## src/rtl/loop_burst_arb_if.sv

```systemverilog
// Requester-side and sink-side valid/ready handshake bundle for loop_burst_arb.
// slave = arbiter view, master = the requesters/sink (or a testbench) view.
interface loop_burst_arb_if #(
  parameter int REQ_NUM = 7,
  parameter int DW      = 32
);
  logic [REQ_NUM-1:0]    in_valid;
  logic [REQ_NUM-1:0]    in_last;
  logic [REQ_NUM*DW-1:0] in_data;
  logic [REQ_NUM-1:0]    in_ready;
  logic                  out_valid;
  logic                  out_last;
  logic [DW-1:0]         out_data;
  logic                  out_ready;

  modport slave (
    input  in_valid, in_last, in_data, out_ready,
    output in_ready, out_valid, out_last, out_data
  );

  modport master (
    output in_valid, in_last, in_data, out_ready,
    input  in_ready, out_valid, out_last, out_data
  );
endinterface

```

## src/rtl/loop_burst_arb.sv

```systemverilog
// Burst-level LRU arbiter with internal datapath mux onto one valid/ready channel.
// A grant lasts a whole burst; the released port moves to the bottom of the priority list.
module loop_burst_arb #(
  parameter int REQ_NUM   = 7,
  parameter int DW        = 32,
  parameter int MAX_BEATS = 16,
  localparam int W        = (REQ_NUM > 1) ? $clog2(REQ_NUM) : 1,
  localparam int CW       = (MAX_BEATS > 0) ? $clog2(MAX_BEATS + 1) : 1
) (
  input  logic               clk,
  input  logic               rst_n,
  input  logic               arb_en,
  loop_burst_arb_if.slave    bus,
  output logic [REQ_NUM-1:0] grant,
  output logic [W-1:0]       out_id,
  output logic               busy,
  output logic               forced_release
);

  typedef enum logic {IDLE, BUSY} state_e;

  localparam logic [CW-1:0] CAP_LAST = (MAX_BEATS > 0) ? CW'(MAX_BEATS - 1) : '0;

  state_e             state_q, state_d;
  logic [REQ_NUM-1:0] grant_q, grant_d;
  logic [W-1:0]       id_q, id_d;
  logic [CW-1:0]      cnt_q, cnt_d;
  logic               forced_q, forced_d;
  logic [W-1:0]       prio_q [REQ_NUM];
  logic [W-1:0]       prio_d [REQ_NUM];

  logic               win_found;
  logic [W-1:0]       win_id;
  logic [W-1:0]       pos_g;
  logic               beat, last_hit, cap_hit;

  // Datapath mux keyed only by the registered grant, so in_valid never reaches grant combinationally.
  assign bus.out_valid = (state_q == BUSY) && bus.in_valid[id_q];
  assign bus.out_last  = (state_q == BUSY) && bus.in_last[id_q];
  assign bus.out_data  = (state_q == BUSY) ? bus.in_data[int'(id_q)*DW +: DW] : '0;
  assign bus.in_ready  = grant_q & {REQ_NUM{bus.out_ready}};

  assign beat     = bus.out_valid && bus.out_ready;
  assign last_hit = beat && bus.out_last;
  assign cap_hit  = (MAX_BEATS > 0) && beat && (cnt_q == CAP_LAST);

  assign grant          = grant_q;
  assign out_id         = id_q;
  assign busy           = (state_q == BUSY);
  assign forced_release = forced_q;

  always_comb begin
    // NOTE: every variable gets a default before any branch, so no path leaves one unassigned (no latch).
    state_d   = state_q;
    grant_d   = grant_q;
    id_d      = id_q;
    cnt_d     = cnt_q;
    forced_d  = 1'b0;
    prio_d    = prio_q;
    win_found = 1'b0;
    win_id    = '0;
    pos_g     = '0;

    // Scan lowest priority first so the highest-priority valid port is the last one written.
    for (int p = REQ_NUM - 1; p >= 0; p--) begin
      if (bus.in_valid[prio_q[p]]) begin
        win_found = 1'b1;
        win_id    = prio_q[p];
      end
    end

    for (int p = 0; p < REQ_NUM; p++) begin
      if (prio_q[p] == id_q) pos_g = W'(p);
    end

    unique case (state_q)
      IDLE: begin
        if (arb_en && win_found) begin
          state_d = BUSY;
          grant_d = REQ_NUM'(1) << win_id;
          id_d    = win_id;
        end
      end
      BUSY: begin
        if (last_hit || cap_hit) begin
          state_d  = IDLE;
          grant_d  = '0;
          id_d     = '0;
          cnt_d    = '0;
          forced_d = cap_hit && !last_hit;
          // Released port leaves its slot, entries below move up, it goes to the bottom.
          for (int p = 0; p < REQ_NUM - 1; p++) begin
            if (p >= int'(pos_g)) prio_d[p] = prio_q[p+1];
          end
          prio_d[REQ_NUM-1] = id_q;
        end else if (beat) begin
          cnt_d = cnt_q + CW'(1);
        end
      end
      default: state_d = IDLE;
    endcase
  end

  always_ff @(posedge clk or negedge rst_n) begin
    if (!rst_n) begin
      state_q  <= IDLE;
      grant_q  <= '0;
      id_q     <= '0;
      cnt_q    <= '0;
      forced_q <= 1'b0;
      // NOTE: the priority list is control state that must restart as 0..N-1, so every entry is reset.
      for (int p = 0; p < REQ_NUM; p++) prio_q[p] <= W'(p);
    end else begin
      // NOTE: non-blocking so every register samples pre-edge values whatever the statement order.
      state_q  <= state_d;
      grant_q  <= grant_d;
      id_q     <= id_d;
      cnt_q    <= cnt_d;
      forced_q <= forced_d;
      prio_q   <= prio_d;
    end
  end

endmodule

```

## src/flat_wrapper.sv

```systemverilog
// flat-port wrapper written by rule: the top's interface ports become plain ports
module loop_burst_arb_flat 
#(
  parameter int REQ_NUM   = 7,
  parameter int DW        = 32,
  parameter int MAX_BEATS = 16,
  localparam int W        = (REQ_NUM > 1) ? $clog2(REQ_NUM) : 1,
  localparam int CW       = (MAX_BEATS > 0) ? $clog2(MAX_BEATS + 1) : 1
)
  (clk, rst_n, arb_en, grant, out_id, busy, forced_release, bus_in_valid, bus_in_last, bus_in_data, bus_out_ready, bus_in_ready, bus_out_valid, bus_out_last, bus_out_data);
  loop_burst_arb_if #(.REQ_NUM(REQ_NUM), .DW(DW)) bus_i ();
  input  logic clk;
  input  logic rst_n;
  input  logic arb_en;
  output logic [REQ_NUM-1:0] grant;
  output logic [W-1:0] out_id;
  output logic busy;
  output logic forced_release;
  input wire logic [$bits(bus_i.in_valid)-1:0] bus_in_valid;
  input wire logic [$bits(bus_i.in_last)-1:0] bus_in_last;
  input wire logic [$bits(bus_i.in_data)-1:0] bus_in_data;
  input wire logic [$bits(bus_i.out_ready)-1:0] bus_out_ready;
  output wire logic [$bits(bus_i.in_ready)-1:0] bus_in_ready;
  output wire logic [$bits(bus_i.out_valid)-1:0] bus_out_valid;
  output wire logic [$bits(bus_i.out_last)-1:0] bus_out_last;
  output wire logic [$bits(bus_i.out_data)-1:0] bus_out_data;
  assign bus_i.in_valid = bus_in_valid;
  assign bus_i.in_last = bus_in_last;
  assign bus_i.in_data = bus_in_data;
  assign bus_i.out_ready = bus_out_ready;
  assign bus_in_ready = bus_i.in_ready;
  assign bus_out_valid = bus_i.out_valid;
  assign bus_out_last = bus_i.out_last;
  assign bus_out_data = bus_i.out_data;
  loop_burst_arb #(.REQ_NUM(REQ_NUM), .DW(DW), .MAX_BEATS(MAX_BEATS)) u_core (.clk(clk), .rst_n(rst_n), .arb_en(arb_en), .bus(bus_i), .grant(grant), .out_id(out_id), .busy(busy), .forced_release(forced_release));
endmodule
```

## config.mk

```make
export PLATFORM = asap7
export DESIGN_NAME = loop_burst_arb_flat
export DESIGN_NICKNAME = d
export VERILOG_FILES = /design/src/rtl/loop_burst_arb_if.sv /design/src/rtl/loop_burst_arb.sv /design/src/flat_wrapper.sv
export SDC_FILE = /design/constraint.sdc
export NUM_CORES = 1
export LEC_CHECK = 0
export ABC_AREA = 1
export BUFFER_PORTS_ARGS = -buffer_cell BUFx2_ASAP7_75t_R
export CELL_PAD_IN_SITES_DETAIL_PLACEMENT = 0
export CELL_PAD_IN_SITES_GLOBAL_PLACEMENT = 1
export CORE_ASPECT_RATIO = 0.75
export CORE_MARGIN = 1.5
export CORE_UTILIZATION = 37
export CORNER = TC
export CTS_CLUSTER_DIAMETER = 15
export CTS_CLUSTER_SIZE = 16
export DETAILED_ROUTE_END_ITERATION = 12
export PLACE_DENSITY_LB_ADDON = 0.1
export SLEW_MARGIN = 20
export SYNTH_ARGS = -nofsm -noshare
export SYNTH_HDL_FRONTEND = slang
export SYNTH_SLANG_ARGS = --single-unit
```

## constraint.sdc

```tcl
# times in ps, capacitances in fF
create_clock -name clk -period 500 [get_ports clk]
set_input_delay 50 -clock clk [delete_from_list [all_inputs] [get_ports clk]]
set_output_delay 50 -clock clk [all_outputs]
set_load 1 [all_outputs]
```

## asap7_excerpts/config.mk

```make
# From asap7/config.mk (excerpt)
# The design's config.mk overrides what is set with ?=.
export DONT_USE_CELLS          = *x1p*_ASAP7* *xp*_ASAP7*
export DONT_USE_CELLS          += SDF* ICG*
export IO_PLACER_H             ?= M4
export IO_PLACER_V             ?= M5
export PLACE_DENSITY ?= 0.60
export MIN_ROUTING_LAYER       ?= M2
export MIN_CLK_ROUTING_LAYER   ?= M4
export MAX_ROUTING_LAYER       ?= M7
```

## asap7_excerpts/tech.lef

```lef
# From asap7/lef/asap7_tech_1x_201209.lef (excerpt)
LAYER M1
  TYPE ROUTING ;
  DIRECTION VERTICAL ;
  PITCH 0.036 ;
  WIDTH 0.018 ;
END M1
LAYER M2
  TYPE ROUTING ;
  DIRECTION HORIZONTAL ;
  WIDTH 0.018 ;
  PITCH 0.045 0.036 ;
END M2
LAYER M3
  TYPE ROUTING ;
  DIRECTION VERTICAL ;
  PITCH 0.036 ;
  WIDTH 0.018 ;
END M3
LAYER M4
  TYPE ROUTING ;
  DIRECTION HORIZONTAL ;
  PITCH 0.048 ;
  WIDTH 0.024 ;
END M4
LAYER M5
  TYPE ROUTING ;
  DIRECTION VERTICAL ;
  PITCH 0.048 ;
  WIDTH 0.024 ;
END M5
LAYER M6
  TYPE ROUTING ;
  DIRECTION HORIZONTAL ;
  PITCH 0.064 ;
  WIDTH 0.032 ;
END M6
LAYER M7
  TYPE ROUTING ;
  DIRECTION VERTICAL ;
  PITCH 0.064 ;
  WIDTH 0.032 ;
  TYPE ROUTING ;
  DIRECTION VERTICAL ;
END M7
# From asap7/lef/asap7sc7p5t_28_R_1x_220121a.lef (excerpt)
SITE asap7sc7p5t
  CLASS CORE ;
  SIZE 0.054 BY 0.270 ;
END asap7sc7p5t
```

## asap7_excerpts/setRC.tcl

```tcl
# From asap7/setRC.tcl (excerpt)
# Resistance in kohm and capacitance in fF, per um of wire. Final timing uses extracted values instead.
set_layer_rc -layer M2 -resistance 4.62311E-02 -capacitance 1.84542E-01
set_layer_rc -layer M3 -resistance 3.63251E-02 -capacitance 1.53955E-01
set_layer_rc -layer M4 -resistance 2.03083E-02 -capacitance 1.89434E-01
set_layer_rc -layer M5 -resistance 1.93005E-02 -capacitance 1.71593E-01
set_layer_rc -layer M6 -resistance 1.18619E-02 -capacitance 1.76146E-01
set_layer_rc -layer M7 -resistance 1.25311E-02 -capacitance 1.47030E-01
set_wire_rc -signal -resistance 3.23151E-02 -capacitance 1.73323E-01
set_wire_rc -clock -resistance 5.13971E-02 -capacitance 1.44549E-01
```

## asap7_excerpts/cells.lib

```liberty
/* An excerpt, not the whole library; the values are those that the flow read. Cells: for some kinds
   of gate, the type with the most total area after synthesis (run 1). Some cells of the worst setup
   path after layout (run 1) are included. Delay tables are given for some arcs of that path.
   Further tables are examples, with their first few index points only. Units and nominal
   conditions, the same in each file, are given once. Everything else is left out. */
/* asap7/lib/NLDM/asap7sc7p5t_AO_RVT_TT_nldm_211120.lib.gz */
library (asap7sc7p5t_AO_RVT_TT_nldm_211120) {
  delay_model : table_lookup;
  capacitive_load_unit (1,ff);
  leakage_power_unit : "1pW";
  time_unit : "1ps";
  voltage_unit : "1V";
  input_threshold_pct_fall : 50;
  input_threshold_pct_rise : 50;
  nom_temperature : 25;
  nom_voltage : 0.7;
  output_threshold_pct_fall : 50;
  output_threshold_pct_rise : 50;
  slew_lower_threshold_pct_fall : 10;
  slew_lower_threshold_pct_rise : 10;
  slew_upper_threshold_pct_fall : 90;
  slew_upper_threshold_pct_rise : 90;
  operating_conditions (PVT_0P7V_25C) {
    process : 1;
    temperature : 25;
    voltage : 0.7;
  }
  lu_table_template (delay_template_7x7_x1) {
    variable_1 : input_net_transition;
    variable_2 : total_output_net_capacitance;
  }
  cell (AOI21x1_ASAP7_75t_R) {
    area : 0.11664;
    leakage_power () {
      value : 126.959;
    }
    pin (Y) {
      direction : output;
      function : "(!A1 * !B) + (!A2 * !B)";
      timing () {
        related_pin : "A2";
        timing_sense : negative_unate;
        timing_type : combinational;
        cell_rise (delay_template_7x7_x1) {
          index_1 ("5, 10, 20, 40, 80, 160, 320");
          index_2 ("0.36, 0.72, 1.44, 2.88, 5.76, 11.52, 23.04");
          values ( \
            "8.81627, 10.2534, 13.0825, 18.6841, 29.846, 52.1161, 96.6249", \
            "10.205, 11.6247, 14.4887, 20.0967, 31.2791, 53.5571, 98.0454", \
            "12.4691, 14.1163, 17.1697, 22.8172, 33.9947, 56.2696, 100.784", \
            "15.6743, 17.6764, 21.3561, 27.8388, 39.3208, 61.6117, 106.311", \
            "20.0445, 22.7222, 27.3163, 35.4464, 48.9634, 72.4076, 117.14", \
            "26.1347, 29.6034, 35.6474, 46.218, 63.007, 91.2883, 138.723", \
            "35.3782, 39.8761, 47.9934, 61.3944, 83.2175, 118.549, 175.997" \
          );
        }
      }
    }
    pin (A1) {
      direction : input;
      capacitance : 1.11252;
    }
    pin (A2) {
      direction : input;
      capacitance : 0.963289;
    }
    pin (B) {
      direction : input;
      capacitance : 1.13437;
    }
  }
}
/* asap7/lib/NLDM/asap7sc7p5t_OA_RVT_TT_nldm_211120.lib.gz */
library (asap7sc7p5t_OA_RVT_TT_nldm_211120) {
  power_lut_template (power_template_7x7_x1) {
    variable_1 : input_transition_time;
    variable_2 : total_output_net_capacitance;
  }
  cell (OA21x2_ASAP7_75t_R) {
    area : 0.10206;
    leakage_power () {
      value : 177.822;
    }
    pin (Y) {
      direction : output;
      function : "(A1 * B) + (A2 * B)";
      internal_power () {
        related_pin : "B";
        when : "(!A1 * A2)";
        rise_power (power_template_7x7_x1) {
          index_1 ("5, 10, 20");
          index_2 ("1.44, 2.88, 5.76");
          values ( \
            "0.171632, 0.179926, 0.188341", \
            "0.167973, 0.176017, 0.184647", \
            "0.163838, 0.167562, 0.176935" \
          );
        }
      }
    }
    pin (A1) {
      direction : input;
      capacitance : 0.554684;
    }
    pin (A2) {
      direction : input;
      capacitance : 0.584891;
    }
    pin (B) {
      direction : input;
      capacitance : 0.572654;
    }
  }
}
/* asap7/lib/NLDM/asap7sc7p5t_SEQ_RVT_TT_nldm_220123.lib */
library (asap7sc7p5t_SEQ_RVT_TT_nldm_220123) {
  cell (DFFASRHQNx1_ASAP7_75t_R) {
    area : 0.37908;
    leakage_power () {
      value : 288.555;
    }
    pin (QN) {
      direction : output;
      function : "IQN";
    }
    pin (CLK) {
      direction : input;
      capacitance : 0.462899;
    }
    pin (D) {
      direction : input;
      capacitance : 0.561679;
    }
    pin (RESETN) {
      direction : input;
      capacitance : 0.73979;
    }
    pin (SETN) {
      direction : input;
      capacitance : 1.07945;
    }
    ff (IQN,IQNN) {
      clear : "!SETN";
      clocked_on : "CLK";
      next_state : "!D";
      preset : "!RESETN";
    }
  }
}
/* asap7/lib/NLDM/asap7sc7p5t_SIMPLE_RVT_TT_nldm_211120.lib.gz */
library (asap7sc7p5t_SIMPLE_RVT_TT_nldm_211120) {
  lu_table_template (delay_template_7x7_x1) {
    variable_1 : input_net_transition;
    variable_2 : total_output_net_capacitance;
  }
  cell (NOR2x1_ASAP7_75t_R) {
    area : 0.08748;
    pin (Y) {
      direction : output;
      function : "(!A * !B)";
      timing () {
        related_pin : "A";
        timing_sense : negative_unate;
        timing_type : combinational;
        cell_fall (delay_template_7x7_x1) {
          index_1 ("5, 10, 20, 40, 80, 160, 320");
          index_2 ("0.72, 1.44, 2.88, 5.76, 11.52, 23.04, 46.08");
          values ( \
            "8.83461, 11.2902, 16.0554, 25.5098, 44.2262, 81.657, 156.35", \
            "10.4794, 12.9493, 17.715, 27.2421, 45.9406, 83.2895, 157.99", \
            "13.661, 16.4268, 21.2972, 30.6636, 49.3392, 86.7716, 161.498", \
            "18.1092, 21.9899, 28.065, 37.7846, 56.781, 93.8669, 168.34", \
            "24.4864, 29.4085, 37.7984, 50.833, 71.2877, 108.57, 182.611", \
            "33.0952, 39.8485, 51.2644, 69.1063, 96.1583, 137.733, 211.773", \
            "45.3213, 54.3711, 69.6452, 93.8672, 130.264, 186.34, 269.013" \
          );
        }
      }
    }
    pin (A) {
      direction : input;
      capacitance : 1.00136;
    }
    pin (B) {
      direction : input;
      capacitance : 1.01718;
    }
  }
}
```

# == Use of the excerpt's cells after synthesis (run 1) ==
# synth_cell_usage
cell,n,area_um2
OA21x2,204,20.820
DFFASRHQNx1,38,14.405
AOI21x1,49,5.715
NOR2x1,58,5.074
other types (31),435,40.795
total,784,86.809

# == Worst setup path after layout (run 1), arc by arc ==
# With extracted wires. A load is pins plus wire; the timer also models wire resistance, so a delay can differ from the table's value at that load.
# layout_launch
path_kind,register to register
launch_clk_at_ps,56.9
# layout_arcs
cell,arc,edges,input_wire_delay_ps,input_transition_ps,load_cap_fF,cell_delay_ps
DFFASRHQNx1,CLK to QN,rise to fall,0.0,24.2,3.60,76.7
BUFx10,A to Y,fall to fall,0.2,43.9,86.90,49.8
AND2x2,A to Y,fall to fall,32.4,125.1,0.62,47.8
AO21x1,B to Y,fall to fall,0.0,11.6,1.01,23.7
AOI21x1,A2 to Y,fall to rise,0.0,13.8,2.53,19.7
NOR2x2,A to Y,rise to fall,0.2,37.8,1.74,18.3
OAI21x1,A2 to Y,fall to rise,0.2,17.7,3.53,24.6
NOR3x2,A to Y,rise to fall,0.4,38.7,11.46,36.0
NAND2x2,B to Y,fall to rise,1.5,56.7,11.45,46.4
NOR2x1,B to Y,rise to fall,0.7,64.3,3.37,33.5
AOI21x1,A2 to Y,fall to rise,0.4,41.0,1.07,19.6
NOR2x1,A to Y,rise to fall,0.1,23.1,0.70,14.2
# layout_capture
arrival_time_ps,503.6
required_ps,554.5
path_slack_ps,50.9

==> summary.md, run 1 <==
| Metric | Value |
|---|---|
| Outcome | finished clean |
| Routability cong. | roughly 0.58 |
| CP max FO | roughly 110 |
| Final worst-path cycle share | between 80% and 90% |
| Final min period | roughly 450 ps |
| Vias in the first global route | ~7,600 |
| H-Tree Depth | 2 |
| Row Count | 48 |
| Area contributors post-synth | OA21x2 24%, DFFASRHQNx1 17%, OAI21x1 7.9% |
| Post-synth top cells | 204 x OA21x2, 66 x INVx1, 59 x OAI21x1 |
| Sequential fraction of the synthesis area | around 17% |
| CTS resizes | 0 |
| Layout fillers | approximately 1,300 |
| Hold_ws | between 15 and 20 ps |
| TritonCTS clock tree | built |
| Total Routing Usage GR | between 10% and 20% |
| Fin worst setup slack | 50.94 ps |
| Critical Path End Type | flop |
| Slew Viols, Final | 0 |
| Die Span X | a little over 20 microns |
| Actual slew at the worst max-slew pin | about 220 ps |
| Post-route DRC | 0 |
| First-pass GRT wire length | about 4400 microns |
| Crit path DAT | between 500 and 600 ps |
| Detail Placement HPWL | approximately 2400 microns |
| Root Buffer | BUFx4 |
| Cell Pwr Density | between 10,000 and 15,000 mW/mm^2 |
| Asr flop ratio synth | 100.0% |
| Worst reg2reg setup slack | between 50 and 60 ps |
| RR Endpoint | u_core.prio_q[20] |
| CP Launch Type | flop |
| DRT iter0 DRCs | approximately 160 |
| Pre-CTS setup slack | around 78 ps |
| Final nets | ~1,300 |
| Synth unique cells | 35 |
| DR WL/cell | roughly 2.6 microns |
| Top Ports | roughly 300 |
| Final WL | approximately 3000 microns |
| Postcts setup bufs | 0 |
| Routed Antenna Nets | 0 |
| Yosys top cell by area | OA21x2 |
| DP Cell Count | 1,155 |
| Yosys Warn Count | 1 |
| Core outline area | ~230 sq um |
| Layout Skew | around 4.5 ps |
| 1st-pass router iterations | 4 |
| Max Cap Viol | 0 |
| Vias per cell | 7.370 |
| Fraction of layout cells with a size suffix above 1 | 56.14% |
| Max clock buf depth | 2 |
| Top_reg_cell synth | DFFASRHQNx1 |
| Leak Pwr | between 0.08 and 0.09 uW |
| P&R area growth vs syn | 26.00% |
| Total gr overflow | 0 |
| Clk pin slew, worst setup/hold paths | 24 ps |
| RSZ-0062 raised after global routing | no |
| Kind of critical path | reg -> reg |
| Inserted Clock Buffers | 5 |
| Synth Instances | between 700 and 800 |
| Reg-to-reg startpoint | u_core.out_id[0] |
| Setup TNS | 0 ps |
| # port buffers | 294 |
| Data required, critical path | 555 ps |
| Layout Cells excl Fill | approximately 1,200 |
| Hold_buf cts | 0 |
| Peak VDD IR | around 4.4 mV |
| Final Hold Fails | 0 |
| Top-count cell post-synth | OA21x2 |
| Diodes inserted | 0 |
| R2r worst-path depth | 11 |
| Tightest Hold Check Type | in -> async |
| Die ar. | around 340 sq um |
| Worst skew pair latency | about 60 ps |
| Setup violations, final | 0 |
| Syn Area/Cell | 0.1107 sq um |
| Mapped Area | a little under 90 sq um |
| CTS sink cnt | 38 |
| Max-slew headroom | between 30% and 40% |
| FF+latch count, synth | 38 |
| FMAX | 2227 MHz |
| Largest net degree at the start of global routing | 113 |
| Top cell type's share of synthesized area | 23.98% |
| Die Span Y | around 16 microns |
| Total number of vias | between 8,000 and 9,000 |
| Starting Density | roughly 38% |
## metal layers
layer	GRT usage [%]	routed length (microns)	vias to the layer above
M7	0	0	-
M6	0	0	0
M5	7.378	395	0
M4	6.131	462	247
M3	15.09	1049	691
M2	24.05	1154	4395
M1	-	-	3238
## metrics by stage
| stage | util [%] | area [sq um] | total power [uW] |
|---|---|---|---|
| finish | 47.80 | 109.4 | 1495 |
| global route | 47.80 | 109.4 | 1563 |
| CTS | 47.80 | 109.4 | 1498 |
| detailed placement | 47.37 | 108.4 | 1429 |
| global placement | 47.37 | 108.4 | 1432 |
| floorplan | - | 88.43 | 1237 |
## worst max-delay path, stage by stage (launching register included)
cell         delay, ps
DFFASRHQNx1         77
BUFx10              50
AND2x2              48
AO21x1              24
AOI21x1             20
NOR2x2              18
OAI21x1             25
NOR3x2              36
NAND2x2             46
NOR2x1              34
AOI21x1             20
NOR2x1              14
## kinds of logic (layout without fill, tap and decap cells)
group / after synthesis / count (layout) / synth area share [%]
and+or+nand+nor: 176 / 176 / 20.20
DFF: 38 / 38 / 16.59
buffers and inverters: 145 / 391 / 10.60
other: 1 / 38 / 0.05039
xor gates and xnor gates: 18 / 18 / 3.325
AOI/OAI and AO/OA: 406 / 406 / 49.23
## state kept, by name, summed over array words and instances, names as in the netlist
name                   count
u_core.busy                1
u_core.cnt_q               5
u_core.forced_release      1
u_core.grant               7
u_core.out_id              3
u_core.prio_q             21
## layout make-up
class                      instances  area [sq um]  area share, %
multi-input combinational        600         63.16          57.74
timing repair buffer             311         23.09          21.11
sequential                        38         14.41          13.17
inverter                          72         3.281          2.999
tap                               96         2.799          2.559
tie                               38         1.662          1.520
clock buffer                       7        0.8894         0.8131
clock inverter                     1       0.08748        0.07998
## how the worst max path moves through the flow
| stage | startpoint | to | cells after the start |
|---|---|---|---|
| global route | u_core.out_id[0] | u_core.prio_q[20] | 11 |
| detailed placement | u_core.out_id[0] | u_core.prio_q[20] | 11 |
| CTS | u_core.out_id[0] | bus_out_data[20] | 6 |
| finish | u_core.out_id[0] | u_core.prio_q[20] | 11 |
| global placement | u_core.out_id[0] | u_core.prio_q[19] | 11 |
| floorplan | u_core.out_id[0] | u_core.prio_q[14] | 12 |
## power by group
group          switching, uW  total (uW)  internal, uW
clock network           33.6        67.7          34.1
logic                    630        1240           606
registers               57.4         192           134
## cells in the final DEF, fill, tap and decap left out, types with 3 or more instances in the layout
cell type / netlist / layout
NOR2x1: 58 / 58
OAI21x1: 59 / 59
NAND3x1: 13 / 13
DFFASRHQNx1: 38 / 38
AND3x1: 11 / 11
INVx1: 66 / 66
AO21x1: 57 / 57
NOR3x1: 3 / 3
XOR2x2: 8 / 8
BUFx4: 0 / 5
BUFx3: 10 / 15
NOR2x2: 3 / 3
OR3x1: 35 / 35
AND2x2: 6 / 6
XNOR2x2: 10 / 10
INVx2: 4 / 4
NAND2x1: 38 / 38
OA21x2: 204 / 204
TIEHIx1: 1 / 38
OA211x2: 33 / 33
AOI21x1: 49 / 49
BUFx2: 56 / 294
No activity file was read; power rests on OpenSTA's default activity.
==> inputs of run 2 (changes only) <==
CTS_BUF_LIST = BUFx8_ASAP7_75t_R   (was default)
==> summary.md, run 2 (synthesis gave the netlist of run 1 again) <==
| Metric | Value |
|---|---|
| RSZ-0062 raised after global routing | no |
| WL M2 | between 1000 and 1500 microns |
| Worst Path Buf+Inv | 1 |
| CTS sink cnt | 38 |
| Layout Skew | roughly 3.7 ps |
| Routed wl M3 | ~1000 microns |
| P&R area growth vs syn | 26.25% |
| Inserted Clock Buffers | 5 |
| CP Launch Type | flop |
| Postcts setup bufs | 0 |
| Final worst-path cycle share | between 80% and 90% |
| # port buffers | 294 |
| FMAX | approximately 2200 MHz |
| Routability cong. | 0.5842 |
| Top Ports | 295 |
| Setup violations, final | 0 |
| Detail Placement HPWL | 2438 microns |
| Max clock buf depth | 2 |
| Max reg flops | 21 |
| TritonCTS clock tree | built |
| Routed Antenna Nets | 0 |
| Total Routing Usage GR | between 10% and 20% |
| CTS resizes | 0 |
| Final Hold Fails | 0 |
| 1st-pass router iterations | 4 |
| Worst path slowest cell | DFFASRHQNx1 |
| Total gr overflow | 0 |
| Starting Density | roughly 38% |
| Row Count | between 40 and 50 |
| Post-route DRC | 0 |
| Critical Path End Type | flop |
| Reg with most FFs | u_core.prio_q |
| Die ar. | between 300 and 400 sq um |
| Util after Layout | a little under half |
| CP max FO | roughly 110 |
| Outcome | finished clean |
| DRT iter0 DRCs | approximately 170 |
| Clk pin slew, worst setup/hold paths | between 15 and 20 ps |
| Die Span X | 20.69 microns |
| Crit path DAT | roughly 490 ps |
| Largest net degree at the start of global routing | around 110 |
| Final nets | roughly 1,300 |
| CP max stage delay | about 74 ps |
| Setup TNS | 0 ps |
| Vias per cell | ~7.4 |
| Final min period | around 450 ps |
| Worst reg2reg setup slack | between 50 and 60 ps |
| Diodes inserted | 0 |
| Die Span Y | roughly 16 microns |
| Tightest Hold Check Type | in -> async |
| Leak Pwr | 0.08725 uW |
| Worst skew pair latency | ~50 ps |
| Hold_buf cts | 0 |
| Fraction of layout cells with a size suffix above 1 | between 50% and 60% |
| Actual slew at the worst max-slew pin | 212.3 ps |
| Most frequent cells in the layout | 294 x BUFx2, 204 x OA21x2, 66 x INVx1, 59 x OAI21x1, 58 x NOR2x1 |
| Peak VDD IR | 4.360 mV |
| H-Tree Depth | 2 |
| Layout fillers | around 1,300 |
| Commonest non-fill, non-tap cell in the layout | BUFx2 |
| Hold_ws | 27.90 ps |
| Max-slew headroom | between 30% and 40% |
| Root Buffer | BUFx8 |
| Vias in the first global route | 7,549 |
| Data required, critical path | 544 ps |
| Worst-path cell chain | BUFx10 -> AND2x2 -> AO21x1 -> AOI21x1 -> NOR2x2 -> OAI21x1 -> NOR3x2 -> NAND2x2 -> NOR2x1 -> AOI21x1 -> NOR2x1 |
| DR WL/cell | ~2.6 microns |
| First-pass GRT wire length | 4403 microns |
| Final WL | 3057 microns |
| Core outline area | approximately 230 sq um |
| Routed M4 length | 458 microns |
| Kind of critical path | reg -> reg |
| Slew Viols, Final | 0 |
| Total number of vias | around 8,600 |
| Cell Pwr Density | approximately 14,000 mW/mm^2 |
| Critical path's top delay family | simple AND/OR/NAND/NOR gates |
| Max Cap Viol | 0 |
-- run 2: cell count changes in the layout (fill, tap and decap cells not counted), sizes merged --
cell  before  now
BUF      318  317
INV       73   74
-- run 2: area by class of cell --
class                      count  area [sq um]  area share [%]
tap                           96         2.799           2.554
clock inverter                 2        0.1458          0.1330
inverter                      72         3.281           2.993
multi-input combinational    600         63.16           57.63
timing repair buffer         311         23.09           21.07
tie                           38         1.662           1.517
sequential                    38         14.41           13.14
clock buffer                   6         1.050          0.9578
-- run 2: layer usage --
metal	vias up	share of wire (%)	global-route usage, %
M2	4409	38	24.04
M4	245	15	6.131
M1	3238	-	-
M6	0	0	0
M7	-	0	0
M3	703	34	15.08
M5	0	13	7.342
-- run 2: power breakdown --
group,internal (uW),switching (uW)
Clock,42.2,34.6
Combinational,606,629
Sequential,135,57.3
Total,783,721
-- run 2: worst paths after layout --
kind | startpoint | endpoint | cells past startpoint
max in group asynchronous | rst_n | u_core.prio_q[15] | 1
min in group clk | u_core.cnt_q[3] | u_core.cnt_q[3] | 1
max | u_core.out_id[0] | u_core.prio_q[18] | 11
min | rst_n | u_core.prio_q[6] | 1
max reg2reg | u_core.out_id[0] | u_core.prio_q[18] | 11
min reg2reg | u_core.cnt_q[3] | u_core.cnt_q[3] | 1
-- run 2: worst reg2reg max path, stage by stage (launching register included) --
cell and delay, ps:
DFFASRHQNx1 74, BUFx10 50, AND2x2 80, AO21x1 24, AOI21x1 20, NOR2x2 19
OAI21x1 25, NOR3x2 36, NAND2x2 49, NOR2x1 34, AOI21x1 20, NOR2x1 14
-- run 2: through the flow --
step                      setup slack [ps]  instances  total power, uW  instance area (sq um)
final                                52.66       1163             1503                  109.6
after global routing                 31.34       1163             1573                  109.6
after CTS                            69.94       1163             1508                  109.6
after detailed placement             78.12       1155             1429                  108.4
after global placement               79.33       1155             1432                  108.4
after floorplan                      138.0        821             1237                  88.43
==> inputs of run 3 (changes only) <==
GPL_TIMING_DRIVEN = 0   (was default)
==> summary.md, run 3 (synthesis gave the netlist of run 1 again) <==
| Metric | Value |
|---|---|
| Max clock buf depth | 2 |
| Cell Pwr Density | 13,730 mW/mm^2 |
| Final nets | 1,358 |
| H-Tree Depth | 2 |
| Routed M4 length | approximately 450 microns |
| Crit path DAT | 387 ps |
| Critical Path End Type | primary output |
| TritonCTS clock tree | built |
| Worst skew pair latency | between 40 and 50 ps |
| Final WL | between 3000 and 4000 microns |
| Layout Skew | between 2 and 3 ps |
| Vias per cell | between 7 and 8 |
| Worst-path cell chain | BUFx6f -> BUFx3 -> BUFx2 -> BUFx2 -> OA21x2 -> OA21x2 -> OA211x2 -> BUFx2 |
| Post-route DRC | 0 |
| Fin worst setup slack | 62.70 ps |
| Die Span Y | 16.27 microns |
| Routability cong. | 0.6043 |
| Pre-CTS setup slack | between 100 and 150 ps |
| Final min period | about 440 ps |
| Max Cap Viol | 0 |
| Root Buffer | BUFx8 |
| Core outline area | about 230 sq um |
| Die Span X | just over 20 microns |
| WL M2 | 1325 microns |
| Layout fillers | 1,398 |
| DR WL/cell | 2.689 microns |
| Hold_ws | about 28 ps |
| Leak Pwr | approximately 0.092 uW |
| Final Hold Fails | 0 |
| Total number of vias | around 9,000 |
| RSZ-0062 raised after global routing | no |
| Outcome | finished clean |
| Actual slew at the worst max-slew pin | between 200 and 250 ps |
| Total gr overflow | 0 |
| 1st-pass router iterations | 4 |
| Inserted Clock Buffers | 5 |
| Most frequent cells in the layout | 344 x BUFx2, 204 x OA21x2, 66 x INVx1, 59 x OAI21x1, 58 x NOR2x1 |
| Reg with most FFs | u_core.prio_q |
| Slew Viols, Final | 0 |
| CP Launch Type | flop |
| Max reg flops | 21 |
| Setup violations, final | 0 |
| Tightest Hold Check Type | in -> async |
| Hold_buf cts | 0 |
| Postcts setup bufs | 0 |
| Largest net degree at the start of global routing | 39 |
| DP Cell Count | 1,205 |
| Most frequent CP cell | BUFx2 |
| Setup TNS | 0 ps |
| Final worst-path cycle share | between 80 and 90% |
| Kind of critical path | reg -> out |
| CTS resizes | 0 |
| Peak VDD IR | 3.058 mV |
| Routed wl M3 | between 1000 and 1500 microns |
| CTS sink cnt | 38 |
| DRT iter0 DRCs | about 110 |
| Data required, critical path | approximately 450 ps |
| First-pass GRT wire length | between 4000 and 5000 microns |
| Total power | between 1500 and 2000 uW |
| P&R area growth vs syn | 30.57% |
| Fraction of layout cells with a size suffix above 1 | about 58% |
| Layout Cells excl Fill | approximately 1,200 |
| Worst path slowest cell | DFFASRHQNx1 |
| # port buffers | about 290 |
| CP max stage delay | between 80 and 90 ps |
| Max-slew headroom | 35.57% |
| Starting Density | 37.93% |
| Row Count | 48 |
| FMAX | 2287 MHz |
| Top Ports | 295 |
| Total Routing Usage GR | 11.21% |
| Die ar. | 336.5 sq um |
| Routed Antenna Nets | 0 |
| Detail Placement HPWL | around 2700 microns |
| CP max FO | 10 |
| Vias in the first global route | 7,826 |
| Commonest non-fill, non-tap cell in the layout | BUFx2 |
| Diodes inserted | 0 |
| Clk pin slew, worst setup/hold paths | 18 ps |
run 3: cell count changes in the layout (fill, tap and decap cells not counted):
cell	before	now
BUFx8	6	5
BUFx6f	1	5
INVx5	0	1
BUFx3	15	10
INVx2	5	4
BUFx4f	0	2
BUFx10	1	0
INVx3	1	3
INVx4	2	1
BUFx2	294	344
run 3: power breakdown:
part / leakage [uW] / total [uW] / switching [uW] / internal, uW
clock: 0.00148 / 73.8 / 36.8 / 37.0
combinational: 0.0844 / 1320 / 681 / 640
sequential: 0.00615 / 162 / 27.4 / 135
total: 0.0920 / 1560 / 745 / 812
run 3: worst max-delay path: cells and delay by family (launching register included):
| family | cells | cell delay [ps] |
|---|---|---|
| buf+inv | 5 | 167 |
| compound gates | 3 | 76 |
| flops | 1 | 89 |
run 3: layout make-up:
cell class	instances	area (sq um)	share of cell area (%)
Buffer	73	5.919	5.223
Sequential cell	38	14.41	12.71
Inverter	72	3.281	2.894
Clock inverter	3	0.2479	0.2187
Timing Repair Buffer	288	21.00	18.52
Tie cell	38	1.662	1.466
Clock buffer	5	0.8748	0.7718
Tap cell	96	2.799	2.470
Multi-Input combinational cell	600	63.16	55.72
run 3: stage by stage:
step | cell area (sq um) | util [%]
after floorplan | 88.43 | -
after global placement | 112.2 | 49.04
after detailed placement | 112.2 | 49.04
after CTS | 113.3 | 49.53
after global routing | 113.3 | 49.53
final | 113.3 | 49.53
run 3: layer usage:
layer	part of all wire [%]	global-route usage, %
M4	14	5.822
M5	11	6.725
M2	41	27.26
M3	34	16.23
M7	0	0
M6	0	0
run 3: worst paths after layout:
check,endpoint,slack (ps),depth (start not counted),start
worst max register to register,u_core.prio_q[14],104,12,u_core.out_id[0]
min in group clk,u_core.cnt_q[3],58,1,u_core.cnt_q[3]
worst max-delay path,bus_out_data[8],63,8,u_core.out_id[0]
max in group asynchronous,u_core.prio_q[2],374,1,rst_n
worst min-delay path,u_core.prio_q[6],28,1,rst_n
worst min register to register,u_core.cnt_q[3],58,1,u_core.cnt_q[3]
